--- config.mk ---
export PLATFORM = ihp-sg13g2
export DESIGN_NAME = ctrl_pipe_hazard
export DESIGN_NICKNAME = d
export VERILOG_FILES = /design/src/rtl/ctrl_pipe_hazard.sv
export SDC_FILE = /design/constraint.sdc
export NUM_CORES = 1
export LEC_CHECK = 0
export BUFFER_PORTS_ARGS = -buffer_cell sg13g2_buf_4
export CORE_MARGIN = 20
export CORE_UTILIZATION = 40
export CTS_CLUSTER_DIAMETER = 30
export CTS_CLUSTER_SIZE = 7
export DETAILED_ROUTE_END_ITERATION = 8
export HOLD_SLACK_MARGIN = 0.03
export PLACE_DENSITY = 0.67
export SYNTH_ARGS = -nofsm -noshare
export SYNTH_HDL_FRONTEND = slang
export SYNTH_SLANG_ARGS = --single-unit
--- constraint.sdc ---
create_clock -name clk -period 3.3 [get_ports clk]
set_clock_uncertainty 0.2 [all_clocks]
set_input_delay 0.33 -clock clk [delete_from_list [all_inputs] [get_ports clk]]
set_output_delay 0.33 -clock clk [all_outputs]
set_load 0.05 [all_outputs]
--- src/rtl/ctrl_pipe_hazard.sv ---
// Control bus pipeline (ID/EX, EX/MEM, MEM/WB) with load-use stall
// and MEM-stage branch resolution that squashes younger instructions.
module ctrl_pipe_hazard #(
    parameter int REG_ADDR_W = 5,
    parameter bit HAZARD_EN  = 1'b1
) (
    input  logic                  clk,
    input  logic                  reset,
    input  logic [8:0]            id_ctrl,
    input  logic [REG_ADDR_W-1:0] id_rs,
    input  logic [REG_ADDR_W-1:0] id_rt,
    input  logic [REG_ADDR_W-1:0] id_rd,
    input  logic                  ex_zero,
    output logic                  ex_RegDst,
    output logic                  ex_ALUSrc,
    output logic [1:0]            ex_ALUOp,
    output logic [REG_ADDR_W-1:0] ex_rt,
    output logic                  mem_MemRead,
    output logic                  mem_MemWrite,
    output logic                  mem_Branch,
    output logic [REG_ADDR_W-1:0] mem_write_reg,
    output logic                  wb_RegWrite,
    output logic                  wb_MemtoReg,
    output logic [REG_ADDR_W-1:0] wb_write_reg,
    output logic                  branch_taken,
    output logic                  pc_write,
    output logic                  ifid_write,
    output logic                  ifid_flush
);

    localparam int C_REGDST   = 8;
    localparam int C_ALUSRC   = 7;
    localparam int C_MEMTOREG = 6;
    localparam int C_REGWRITE = 5;
    localparam int C_MEMREAD  = 4;
    localparam int C_MEMWRITE = 3;
    localparam int C_BRANCH   = 2;

    logic [8:0]            ex_ctrl;
    logic [REG_ADDR_W-1:0] ex_rd;
    logic                  mem_MemtoReg;
    logic                  mem_RegWrite;
    logic                  mem_zero;
    logic                  stall;
    logic [REG_ADDR_W-1:0] ex_dst;

    always_comb begin
        stall = HAZARD_EN
              && ex_ctrl[C_MEMREAD]
              && (ex_rt != '0)
              && ((ex_rt == id_rs) || (ex_rt == id_rt));
    end

    assign ex_RegDst    = ex_ctrl[C_REGDST];
    assign ex_ALUSrc    = ex_ctrl[C_ALUSRC];
    assign ex_ALUOp     = ex_ctrl[1:0];
    assign ex_dst       = ex_ctrl[C_REGDST] ? ex_rd : ex_rt;
    assign branch_taken = mem_Branch & mem_zero;
    // A taken branch squashes the stalling instruction, so it must not hold PC
    assign pc_write     = ~stall | branch_taken;
    assign ifid_write   = ~stall | branch_taken;
    assign ifid_flush   = branch_taken;

    always_ff @(posedge clk) begin
        if (reset) begin
            ex_ctrl       <= '0;
            ex_rt         <= '0;
            ex_rd         <= '0;
            mem_MemtoReg  <= 1'b0;
            mem_RegWrite  <= 1'b0;
            mem_MemRead   <= 1'b0;
            mem_MemWrite  <= 1'b0;
            mem_Branch    <= 1'b0;
            mem_write_reg <= '0;
            mem_zero      <= 1'b0;
            wb_RegWrite   <= 1'b0;
            wb_MemtoReg   <= 1'b0;
            wb_write_reg  <= '0;
        end else begin
            ex_rt <= id_rt;
            ex_rd <= id_rd;
            if (stall || branch_taken) ex_ctrl <= '0;
            else                       ex_ctrl <= id_ctrl;

            mem_write_reg <= ex_dst;
            mem_zero      <= ex_zero;
            if (branch_taken) begin
                mem_MemtoReg <= 1'b0;
                mem_RegWrite <= 1'b0;
                mem_MemRead  <= 1'b0;
                mem_MemWrite <= 1'b0;
                mem_Branch   <= 1'b0;
            end else begin
                mem_MemtoReg <= ex_ctrl[C_MEMTOREG];
                mem_RegWrite <= ex_ctrl[C_REGWRITE];
                mem_MemRead  <= ex_ctrl[C_MEMREAD];
                mem_MemWrite <= ex_ctrl[C_MEMWRITE];
                mem_Branch   <= ex_ctrl[C_BRANCH];
            end

            wb_RegWrite  <= mem_RegWrite;
            wb_MemtoReg  <= mem_MemtoReg;
            wb_write_reg <= mem_write_reg;
        end
    end

endmodule

Yosys cells after proc, flatten, opt, wreduce, memory -nomap -nowiden
Cells that the tools add are included.
W data, S select, Z words.

operators by class
  reductions and logical operators = 7
  multiplexer cells = 1
  bitwise operators = 3
  equality and inequality tests = 2

operator list
  cell                 number
  $eq A5 B5 Y1         2
  $mux W5              1
  $reduce_bool A5 Y1   1
  $reduce_or A2 Y1     2
  $logic_and A1 B1 Y1  2
  $logic_or A1 B1 Y1   2
  $and A1 B1 Y1        1
  $not A1 Y1           1
  $or A1 B1 Y1         1

word-level totals
  flip-flop bits (word level) = 37
  output and inout port bits = 28

Longest topological paths before layout
Gate-level depths: netlist of the first run.

  depth in word-level cells = 5
  depth in mapped cells = 6
  depth with buffers taken out = 5

Least setup slack after synthesis of the first run
No wires, ideal clock.

  path type = register -> output
  start = register ex_rt[2]
  end = output pc_write
  required time = 2770 ps
  path buffers = 1
  setup slack = 1641 ps
  arrival time = 1129 ps
  stages on the path, launching flop included = 6
  cell sequence = dfrbpq_1 xor2_1 nor3_2 a22oi_1 or3_2 buf_1

on the way
  word-level cells in the longest chain between the ends = 5
  elaborated cells between the ends (all ways) = 8

ends and longest elaborated chain
  element                                                    line    source
  start, declared                                            17      output logic [REG_ADDR_W-1:0] ex_rt,
  start signal, assigned                                     80      ex_rt <= id_rt;
  $eq A5 B5 Y1 or $reduce_bool A5 Y1 (tied branches)         51, 50
  $logic_or A1 B1 Y1 or $logic_and A1 B1 Y1 (tied branches)  51, 50
  $logic_and A1 B1 Y1 (*)                                    51      && ((ex_rt == id_rs) || (ex_rt == id_rt));
  $not A1 Y1 (*)                                             n/a
  $or A1 B1 Y1 (*)                                           n/a
  end, declared                                              26      output logic pc_write,

Every way passes the cells marked *; elsewhere a longest branch is shown, timed or not.

Final worst setup path of the first run
  start = register ex_rt[0]
  end = output ifid_write

on the way
  word-level cells in the longest chain between the ends = 5
  elaborated cells between the ends (all ways) = 8

ends and longest elaborated chain
  element                                                    line    source
  $eq A5 B5 Y1 or $reduce_bool A5 Y1 (tied branches)         51, 50
  $logic_or A1 B1 Y1 or $logic_and A1 B1 Y1 (tied branches)  51, 50
  $logic_and A1 B1 Y1 (*)                                    51
  $not A1 Y1 (*)                                             61      assign ifid_write = ~stall | branch_taken;
  $or A1 B1 Y1 (*)                                           61
  end, declared                                              27      output logic ifid_write,

Marks and branches as above.

==> impl_metrics.csv, run 1 <==
group,metric,value,unit
routing,drt_first_pass_iters,2,
sta,setup_viol_count_final,0,
power,p_per_area,246,nW/um^2
routing,viasPerCell,4.31,
sta,relSlewSlack,92.0,%
sta,post-route-min-period,1.66,ns
synth,postSynthCellCount,124,
sta,timing.fmax,604,MHz
power,seq_power_share,68.6,%
placement,routabilityCongestion,0.505,
sta,rsz0062_at_grt,"false",
finish,fillers,307,
routing,drc,0,
global_route,grt_max_degree,9,
global_route,grt_pass1_wl,7210,um
worst_setup_path,crit_type,"reg -> out",
finish,fin_cells,222,
die,fp.dieH,121,um
routing,drtAntennaViolNets,0,
finish,drive_gt1_share,29.3,%
sta,max_slew.worst_pin.slew,0.202,ns
power,switching_share,16.5,%
finish,post-route-util,62.0,%
clocking,htree_levels,3,
clocking,cts_setup_buffers,0,
clocking,ctsHoldBuffers,0,
flow_run,cap_violations,0,
power,p_total,0.925,mW
min_path,hold_depth,3,
finish,largest_reg_flops,9,
synth,synth_cell_type_count,18,
clocking,root_buffer,"buf_4",
power,p_int,0.772,mW
finish,num_antenna_cells,0,
clocking,cts.repair.resized,0,
clocking,clkSinkCount,37,
synth,synth-compound-area-share,2.86,%
finish,design_area,3760,um^2
worst_setup_path,path_cells,"xor2_1 > nor3_1 > a22oi_1 > or3_2 > buf_4",
power,vdd_drop_max,1.36,mV
sta,drv_fanout,0,
global_route,grt-ovfl-total,0,
power,power_frac_comb,9.4,%
placement,dpl_cell_area,3610,um^2
die,initial_core_util,42.9,%
clocking,cts_made_buffers,9,
routing,wl_per_cell,20.8,um
sta,slew_viol_final,0,
worst_setup_path,cp_max_fo,5,
sta,post-route-period-util,50.2,%
die,fp.dieArea,14600,um^2
global_route,grt_usage,4.89,%
placement,post-place-cells,210,
clocking,clock_latency,0.22,ns
worst_setup_path,worst-endpoint-arrival,1.13,ns
clocking,clk_pin_slew,0.04,ns
power,p_sw,0.153,mW
synth,synth-simple-area-share,16.9,%
min_path,min_from,"id_ctrl[8]",
sta,setup_tns,0,ns
sta,hold_ws,0.0517,ns
synth,seq_area_frac_synth,69.7,%
die,io_pins,55,
worst_setup_path,slowest_stage,"dfrbpq_1",
synth,synth_xor_xnor_area_share,5.58,%
finish,syn_to_final_growth,44.4,%
die,core,6060,um^2
finish,nets,248,
worst_setup_path,r2r_slack,1.95,ns
clocking,cts.path.max_buffers,2,
min_path,hold_end,"ex_ctrl[8]",
die,die_x,121,um
worst_setup_path,cp.required,2.77,ns
min_path,hp-class,"in -> reg",
worst_setup_path,cp-end-kind,"output pin",
placement,dp_slack,1.74,ns
finish,final_common_cell,"buf_4",
finish,top_register,"ex_ctrl",
synth,yosys_warnings,1,
routing,routed_wl,4620,um
placement,dpl.hpwl,3790,um
global_route,antenna_found_initial,0,
placement,portBuffers,54,
run_status,status,"finished clean",
synth,ys_ff_latch,37,
worst_setup_path,max_stage_delay,0.24,ns
synth,synth_area_per_cell,21.0,um^2
worst_setup_path,worst_setup_path_start_kind,"flop",
die,tapCellCount,0,
routing,vias,957,
worst_setup_path,worst_r2r_path_depth,6,
worst_setup_path,crit_buf_inv,1,
worst_setup_path,r2r-start,"ex_rt[0]",
sta,hold_viol_final,0,
global_route,grt_pass1_vias,1061,
power,static-leakage-power,170,nW
worst_setup_path,cp_top_family,"simple AND/OR/NAND/NOR gates",
power,p_clk_share,22.0,%
synth,syn-cell-area,2600,um^2
clocking,cts_tree,"built",
die,row_count,20,
synth,synth_comb_area_leader,"simple AND/OR/NAND/NOR gates",
sta,layout_setup_ws,1.64,ns
worst_setup_path,r2r_end,"ex_ctrl[7]",
routing,drt_iter0_drc,38,
finish,final_cell_mix,"63 x buf_4, 37 x dfrbpq_1, 37 x tiehi",
synth,synth.mux.area_fraction,0,%
[logic make-up after synthesis]
family          Yosys count
other cells               1
compound gates            8
flops                    37
simple gates             50
buf+inv                  18
xor+xnor                 10
[power by group through the flow]
stage,Sequential [mW],Clock (mW),Combinational (mW)
floorplan,0.657,0,0.0323
global placement,0.641,0,0.0865
detailed placement,0.642,0,0.0874
CTS,0.635,0.210,0.0877
global route,0.636,0.229,0.0944
finish,0.635,0.203,0.0871
[worst max path at each step]
stage	from	endpoint	slack, ns	cells after the start
after detailed placement	id_rt[3]	ifid_write	1.74	6
after global placement	id_rt[3]	pc_write	1.74	6
after CTS	ex_rt[0]	ifid_write	1.62	5
after floorplan	ex_rt[2]	pc_write	1.64	5
final	ex_rt[0]	ifid_write	1.64	5
after global routing	ex_rt[0]	pc_write	1.53	5
[metal layers]
layer,global-route usage (%),wire [um],vias up
Metal4,0,0,0
Metal2,13.7,2830,392
Metal3,6.78,1780,0
Metal5,0,0,-
Metal1,-,-,565
[Yosys cell counts]
cell type	count	share of area, %
xor2_1	10	5.6
inv_1	9	1.9
buf_4	1	0.56
nor3_2	1	0.63
or3_2	1	0.56
a22oi_1	1	0.42
a21oi_1	5	1.7
and2_1	6	2.1
o21ai_1	2	0.70
nor2_1	12	3.3
buf_1	8	2.2
dfrbpq_1	37	70
nor2b_1	18	6.3
nor3_1	1	0.35
nand2b_1	5	1.7
tiehi	1	0.28
or4_1	1	0.56
nand2_1	5	1.4
[worst min-delay path: stages]
cell	delay [ns]
buf_4	0.06
inv_1	0.03
nor2_1	0.03
[layout make-up]
class | count | area (um^2) | area share (%)
sequential | 37 | 1810 | 48.2
timing repair buffer | 59 | 820 | 21.8
multi-input combinational | 68 | 660 | 17.6
tie | 37 | 269 | 7.15
clock buffer | 9 | 131 | 3.48
inverter | 9 | 49.0 | 1.30
clock inverter | 3 | 16.3 | 0.435
Power figures use the tool's default switching activity.
==> inputs of run 2 (changes only) <==
--- a/config.mk
+++ b/config.mk
@@ -5,6 +5,7 @@
 export SDC_FILE = /design/constraint.sdc
 export NUM_CORES = 1
 export LEC_CHECK = 0
+export ABC_AREA = 1
 export BUFFER_PORTS_ARGS = -buffer_cell sg13g2_buf_4
 export CORE_MARGIN = 20
 export CORE_UTILIZATION = 40
@@ -12,7 +13,7 @@
 export CTS_CLUSTER_SIZE = 7
 export DETAILED_ROUTE_END_ITERATION = 8
 export HOLD_SLACK_MARGIN = 0.03
-export PLACE_DENSITY = 0.67
+export PLACE_DENSITY = 0.7
 export SYNTH_ARGS = -nofsm -noshare
 export SYNTH_HDL_FRONTEND = slang
 export SYNTH_SLANG_ARGS = --single-unit
==> constraint.sdc (replaced) <==
create_clock -name clk -period 1.4 [get_ports clk]
set_clock_uncertainty 0.2 [all_clocks]
set_input_delay 0.14 -clock clk [delete_from_list [all_inputs] [get_ports clk]]
set_output_delay 0.14 -clock clk [all_outputs]
set_load 0.05 [all_outputs]
==> run 2 against run 1 <==
  * The flow now finishes with violations (negative setup slack)
  * Register-to-register slack worse by 1.8 ns
  * Sequential power is 140% higher
  * Final cell count is 16% higher
  * Critical endpoint unchanged
  * Highest routed layer is now Metal4
==> impl_metrics.csv, run 2 <==
group,metric,value,unit
run_status,status,"complete, but fails checks",
run_status,violations,"negative setup slack",
sta,slew_viol_final,0,
die,initial_core_util,42.9,%
worst_setup_path,cp.required,1.06,ns
clocking,clk_pin_slew,0.04,ns
die,core,6060,um^2
sta,hold_ws,0.0606,ns
finish,largest_reg_flops,9,
worst_setup_path,worst_setup_path_start_kind,"flop",
power,seq_power_share,65.7,%
routing,wl_per_cell,21.3,um
sta,layout_setup_ws,-0.0842,ns
sta,drv_fanout,0,
synth,syn-cell-area,2600,um^2
power,p_int,1.90,mW
global_route,grt_max_degree,9,
power,p_clk_share,22.4,%
finish,nets,280,
routing,drt_first_pass_iters,4,
placement,dpl.hpwl,3990,um
sta,max_slew.worst_pin.slew,0.165,ns
global_route,grt_usage,5.66,%
synth,netlist_top_cells_count,"37 x dfrbpq_1, 29 x nor2b_1, 10 x inv_1",
clocking,clock_latency,0.22,ns
die,die_x,121,um
sta,rsz0062_at_grt,"true",
finish,fillers,281,
global_route,grt_pass1_wl,8480,um
synth,synthFlopType,"dfrbpq_1",
global_route,grt_pass1_vias,1207,
global_route,antenna_found_initial,0,
finish,drive_gt1_share,31.0,%
sta,post-route-period-util,106,%
placement,dp_slack,0.185,ns
routing,routed_wl,5500,um
power,switching_share,16.9,%
synth,yosysTopAreaCellShare,69.7,%
finish,final_cell_mix,"62 x buf_4, 37 x tiehi, 32 x dfrbpq_1",
synth,synth.most_common_cell,"dfrbpq_1",
routing,drt_iter0_drc,49,
power,p_sw,0.387,mW
routing,viasPerCell,4.31,
flow_run,cap_violations,0,
clocking,htree_levels,3,
sta,hold_viol_final,0,
synth,synth_cell_type_count,15,
die,io_pins,55,
placement,routabilityCongestion,0.500,
sta,setup_viol_count_final,2,
die,fp.dieArea,14600,um^2
synth,yosys_warnings,1,
clocking,clkSinkCount,37,
finish,syn_to_final_growth,64.2,%
clocking,cts_tree,"built",
sta,post-route-min-period,1.48,ns
power,vdd_drop_max,4.86,mV
finish,top_register,"ex_ctrl",
synth,synth_area_per_cell,21.2,um^2
clocking,root_buffer,"buf_4",
clocking,cts.path.max_buffers,2,
power,power_frac_comb,12.0,%
finish,num_antenna_cells,0,
power,static-leakage-power,147,nW
die,fp.dieH,121,um
die,row_count,20,
worst_setup_path,cp_max_fo,5,
sta,relSlewSlack,93.4,%
synth,synth_largest_area_cell,"dfrbpq_1",
power,p_per_area,536,nW/um^2
placement,portBuffers,54,
global_route,grt-ovfl-total,0,
die,tapCellCount,0,
routing,vias,1113,
synth,ys_top_cells_by_area,"dfrbpq_1 70%, nor2b_1 10%, xnor2_1 3.9%",
clocking,cts_made_buffers,9,
worst_setup_path,cp-end-kind,"output pin",
routing,drc,0,
sta,timing.fmax,674,MHz
synth,seq_area_frac_synth,69.7,%
synth,postSynthCellCount,123,
worst_setup_path,worst-endpoint-arrival,1.14,ns
worst_setup_path,crit_type,"reg -> out",
routing,drtAntennaViolNets,0,
min_path,hp-class,"reg -> reg",
synth,ys_ff_latch,37,
finish,final_common_cell,"buf_4",
[run 2: changes by cell type in the layout (fill, tap and decap cells not counted), moves of 6 or more]
cell           previous run  this run
buf_1                     5        16
dlygate4sd3_1             0        21
xor2_1                   10         3
nor2b_1                  18        29
xnor2_1                   0         7
nor2_1                   12         4
and2_1                    6         0
[run 2: kinds of logic after synthesis]
family                 Yosys count  synth area share (%)
AO/OA/AOI/OAI                   11                  3.84
flip-flops                      37                  69.7
AND/OR/NAND/NOR                 47                  16.6
other                            1                 0.279
XOR/XNOR                        10                  5.58
buffers and inverters           17                  4.04
[run 2: metal layers]
layer | vias to the layer above | wire (um) | GRT usage [%]
Metal4 | 0 | 104 | 0
Metal2 | 468 | 3650 | 17.4
Metal1 | 631 | - | -
Metal3 | 14 | 1750 | 6.68
Metal5 | - | 0 | 0
[run 2: through the flow]
| stage | util, % | instances | power, mW | instance area, um^2 | TNS, ns |
|---|---|---|---|---|---|
| after floorplan | - | 159 | 1.64 | 2880 | -0.127 |
| after CTS | 69.9 | 255 | 2.31 | 4240 | -0.0270 |
| final | 70.5 | 258 | 2.29 | 4270 | -0.167 |
| after global placement | 60.0 | 210 | 1.74 | 3630 | 0 |
| after detailed placement | 60.0 | 210 | 1.74 | 3630 | 0 |
| after global routing | 70.5 | 258 | 2.37 | 4270 | -0.377 |
[run 2: what timing repair did]
action,CTS,global route
hold endpoints to repair,27,0
setup buffers,8,3
hold buffers,21,0
pin swaps,2,2
endpoints found under the setup margin,2,6
resized for setup,5,4
[run 2: power by group through the flow]
stage	Combinational [mW]	Clock, mW	Sequential (mW)
finish	0.275	0.512	1.50
global route	0.295	0.570	1.51
CTS	0.268	0.536	1.50
detailed placement	0.224	0	1.52
global placement	0.221	0	1.52
floorplan	0.0799	0	1.56
[run 2: worst paths after layout]
kind         cells after the start     endpoint         start  slack, ns
max reg2reg                     11   ex_ctrl[2]      ex_rt[0]       0.10
max                              7   ifid_write      ex_rt[3]      -0.08
min                              1  wb_MemtoReg  mem_MemtoReg       0.06
min reg2reg                      1  wb_MemtoReg  mem_MemtoReg       0.06
[run 2: cell type report]
type                       instances  area, um^2  share of cell area (%)
tie                               37         269                    6.28
clock inverter                     3        16.3                   0.382
timing repair buffer              90        1260                    29.6
clock buffer                      13         160                    3.74
multi-input combinational         68         688                    16.1
inverter                          10        54.4                    1.27
sequential                        37        1820                    42.6
[run 2: worst max-delay path, stage by stage (launching register included)]
cell and delay, ns:
dfrbpq_2 0.22, buf_1 0.09, buf_1 0.08, nor4_2 0.04, a21oi_1 0.13, nand3_1 0.16
buf_2 0.12, buf_8 0.09
==> inputs of run 3 (changes only) <==
--- a/config.mk
+++ b/config.mk
@@ -13,7 +13,7 @@
 export CTS_CLUSTER_SIZE = 7
 export DETAILED_ROUTE_END_ITERATION = 8
 export HOLD_SLACK_MARGIN = 0.03
-export PLACE_DENSITY = 0.7
+export PLACE_DENSITY = 0.67
 export SYNTH_ARGS = -nofsm -noshare
 export SYNTH_HDL_FRONTEND = slang
 export SYNTH_SLANG_ARGS = --single-unit
==> constraint.sdc (replaced) <==
create_clock -name clk -period 1.9 [get_ports clk]
set_clock_uncertainty 0.2 [all_clocks]
set_input_delay 0.19 -clock clk [delete_from_list [all_inputs] [get_ports clk]]
set_output_delay 0.19 -clock clk [all_outputs]
set_load 0.05 [all_outputs]
==> run 3 against run 2 <==
  * The flow now finishes without violations
  * Non-clock buffer count decreased by 8
  * Combinational power is 29% lower
  * Setup slack better by 0.36 ns
  * Worst hold slack about the same
  * Clock-buffer cell count down 4
  * First-iteration DRC count shrank 4.1%
  * Register-to-register slack better by 0.35 ns
  * Via count down 6.9%
  * Critical path depth is 2 higher
  * Sequential share of layout area up 0.90 points
==> impl_metrics.csv, run 3 (synthesis results as in run 2) <==
group,metric,value,unit
die,die_x,121,um
sta,post-route-min-period,1.62,ns
sta,relSlewSlack,93.4,%
worst_setup_path,max_stage_delay,0.35,ns
finish,final_cell_mix,"63 x buf_4, 37 x dfrbpq_1, 37 x tiehi",
worst_setup_path,path_cells,"dlygate4sd3_1 > buf_4 > xnor2_1 > nand2_1 > nor2_1 > nand2_1 > nand2_2 > nand3_1 > buf_4",
global_route,grt_max_degree,9,
placement,dpl_cell_area,3630,um^2
clocking,root_buffer,"buf_4",
sta,max_slew.worst_pin.slew,0.165,ns
sta,hold_ws,0.0603,ns
power,p_total,1.65,mW
global_route,grt_usage,5.44,%
die,row_count,20,
routing,drt_first_pass_iters,3,
routing,viasPerCell,4.21,
finish,num_antenna_cells,0,
sta,rsz0062_at_grt,"false",
placement,dpl.hpwl,3900,um
finish,largest_reg_flops,9,
die,initial_core_util,42.9,%
power,vdd_drop_max,5.44,mV
routing,routed_wl,5080,um
worst_setup_path,cp.required,1.51,ns
placement,portBuffers,54,
sta,hold_viol_final,0,
routing,drc,0,
run_status,status,"finished clean",
placement,routabilityCongestion,0.499,
clocking,cts_made_buffers,9,
power,p_sw,0.278,mW
sta,slew_viol_final,0,
power,p_int,1.38,mW
global_route,antenna_found_initial,0,
routing,wl_per_cell,20.6,um
flow_run,cap_violations,0,
finish,syn_to_final_growth,60.0,%
finish,top_register,"ex_ctrl",
die,io_pins,55,
die,fp.dieArea,14600,um^2
sta,drv_fanout,0,
worst_setup_path,slowest_stage,"dlygate4sd3_1",
clocking,cts.path.max_buffers,2,
finish,final_common_cell,"buf_4",
power,p_per_area,397,nW/um^2
worst_setup_path,worst-endpoint-arrival,1.23,ns
clocking,clkSinkCount,37,
die,fp.dieH,121,um
die,core,6060,um^2
finish,design_area,4160,um^2
worst_setup_path,cp-end-kind,"output pin",
routing,vias,1036,
power,power_frac_comb,11.9,%
power,switching_share,16.8,%
min_path,hp-class,"reg -> reg",
finish,drive_gt1_share,28.0,%
global_route,grt-ovfl-total,0,
sta,setup_viol_count_final,0,
global_route,grt_pass1_wl,8230,um
worst_setup_path,crit_type,"in -> out",
clocking,cts_tree,"built",
finish,nets,272,
die,tapCellCount,0,
sta,setup_tns,0,ns
routing,drt_iter0_drc,47,
global_route,grt_pass1_vias,1193,
power,static-leakage-power,151,nW
worst_setup_path,crit_buf_inv,3,
worst_setup_path,cp_top_family,"buffers and inverters",
clocking,cts_setup_buffers,0,
clocking,clock_latency,0.22,ns
worst_setup_path,cp_max_fo,2,
worst_setup_path,worst_setup_path_start_kind,"input port",
finish,post-route-util,68.7,%
routing,drtAntennaViolNets,0,
power,p_clk_share,21.2,%
sta,post-route-period-util,85.2,%
sta,timing.fmax,617,MHz
clocking,clk_pin_slew,0.04,ns
clocking,cts.repair.resized,0,
power,seq_power_share,66.9,%
clocking,htree_levels,3,
run 3: changes by cell type in the layout (fill, tap and decap cells not counted):
cell / before / now
nand2_2: 5 / 3
buf_1: 16 / 4
dfrbpq_1: 32 / 37
nor2_1: 4 / 5
nor2_2: 1 / 0
buf_2: 2 / 0
dlygate4sd3_1: 21 / 24
buf_4: 62 / 63
dfrbpq_2: 5 / 0
nand2_1: 4 / 6
buf_8: 2 / 0
run 3: worst register-to-register path: cells and delay by family (launching register included):
family / cells / stage delay, ns
flip-flops: 1 / 0.25
AND/OR/NAND/NOR: 7 / 0.38
XOR/XNOR: 1 / 0.13
buffers and inverters: 1 / 0.37
run 3: final timing paths:
| check | depth (start not counted) | from | slack [ns] | to |
|---|---|---|---|---|
| min reg2reg | 1 | mem_RegWrite | 0.06 | wb_RegWrite |
| max | 9 | id_rt[0] | 0.28 | pc_write |
| min | 1 | mem_RegWrite | 0.06 | wb_RegWrite |
| max reg2reg | 9 | ex_rt[0] | 0.45 | ex_ctrl[5] |
run 3: what timing repair did:
item                       4_1_cts  5_1_grt
hold endpoints to repair        22        0
hold buffers                    24        0
setup endpoints to repair        0        0
run 3: area by class of cell:
class	instances	area (um^2)
Sequential cell	37	1810
Fill cell	296	1900
Tie cell	37	269
Inverter	10	54.4
Timing Repair Buffer	82	1200
Clock buffer	9	131
Multi-Input combinational cell	68	677
Clock inverter	3	16.3
run 3: metrics by stage:
stage | setup WS, ns | std cells
global route | 0.178 | 246
finish | 0.280 | 246
CTS | 0.287 | 246
global placement | 0.637 | 210
detailed placement | 0.635 | 210
floorplan | 0.162 | 159
run 3: routing by layer:
layer | vias to the layer above | global-route usage (%) | routed length (um)
Metal2 | 415 | 16.3 | 3280
Metal4 | 0 | 0 | 52
Metal3 | 8 | 6.73 | 1750
Metal5 | - | 0 | 0
Metal1 | 613 | - | -
run 3: power groups by stage:
stage,clock network (mW),logic [mW],registers [mW]
after detailed placement,0,0.165,1.12
after CTS,0.363,0.196,1.11
after global routing,0.399,0.211,1.11
after floorplan,0,0.0587,1.15
after global placement,0,0.163,1.12
final,0.350,0.196,1.11
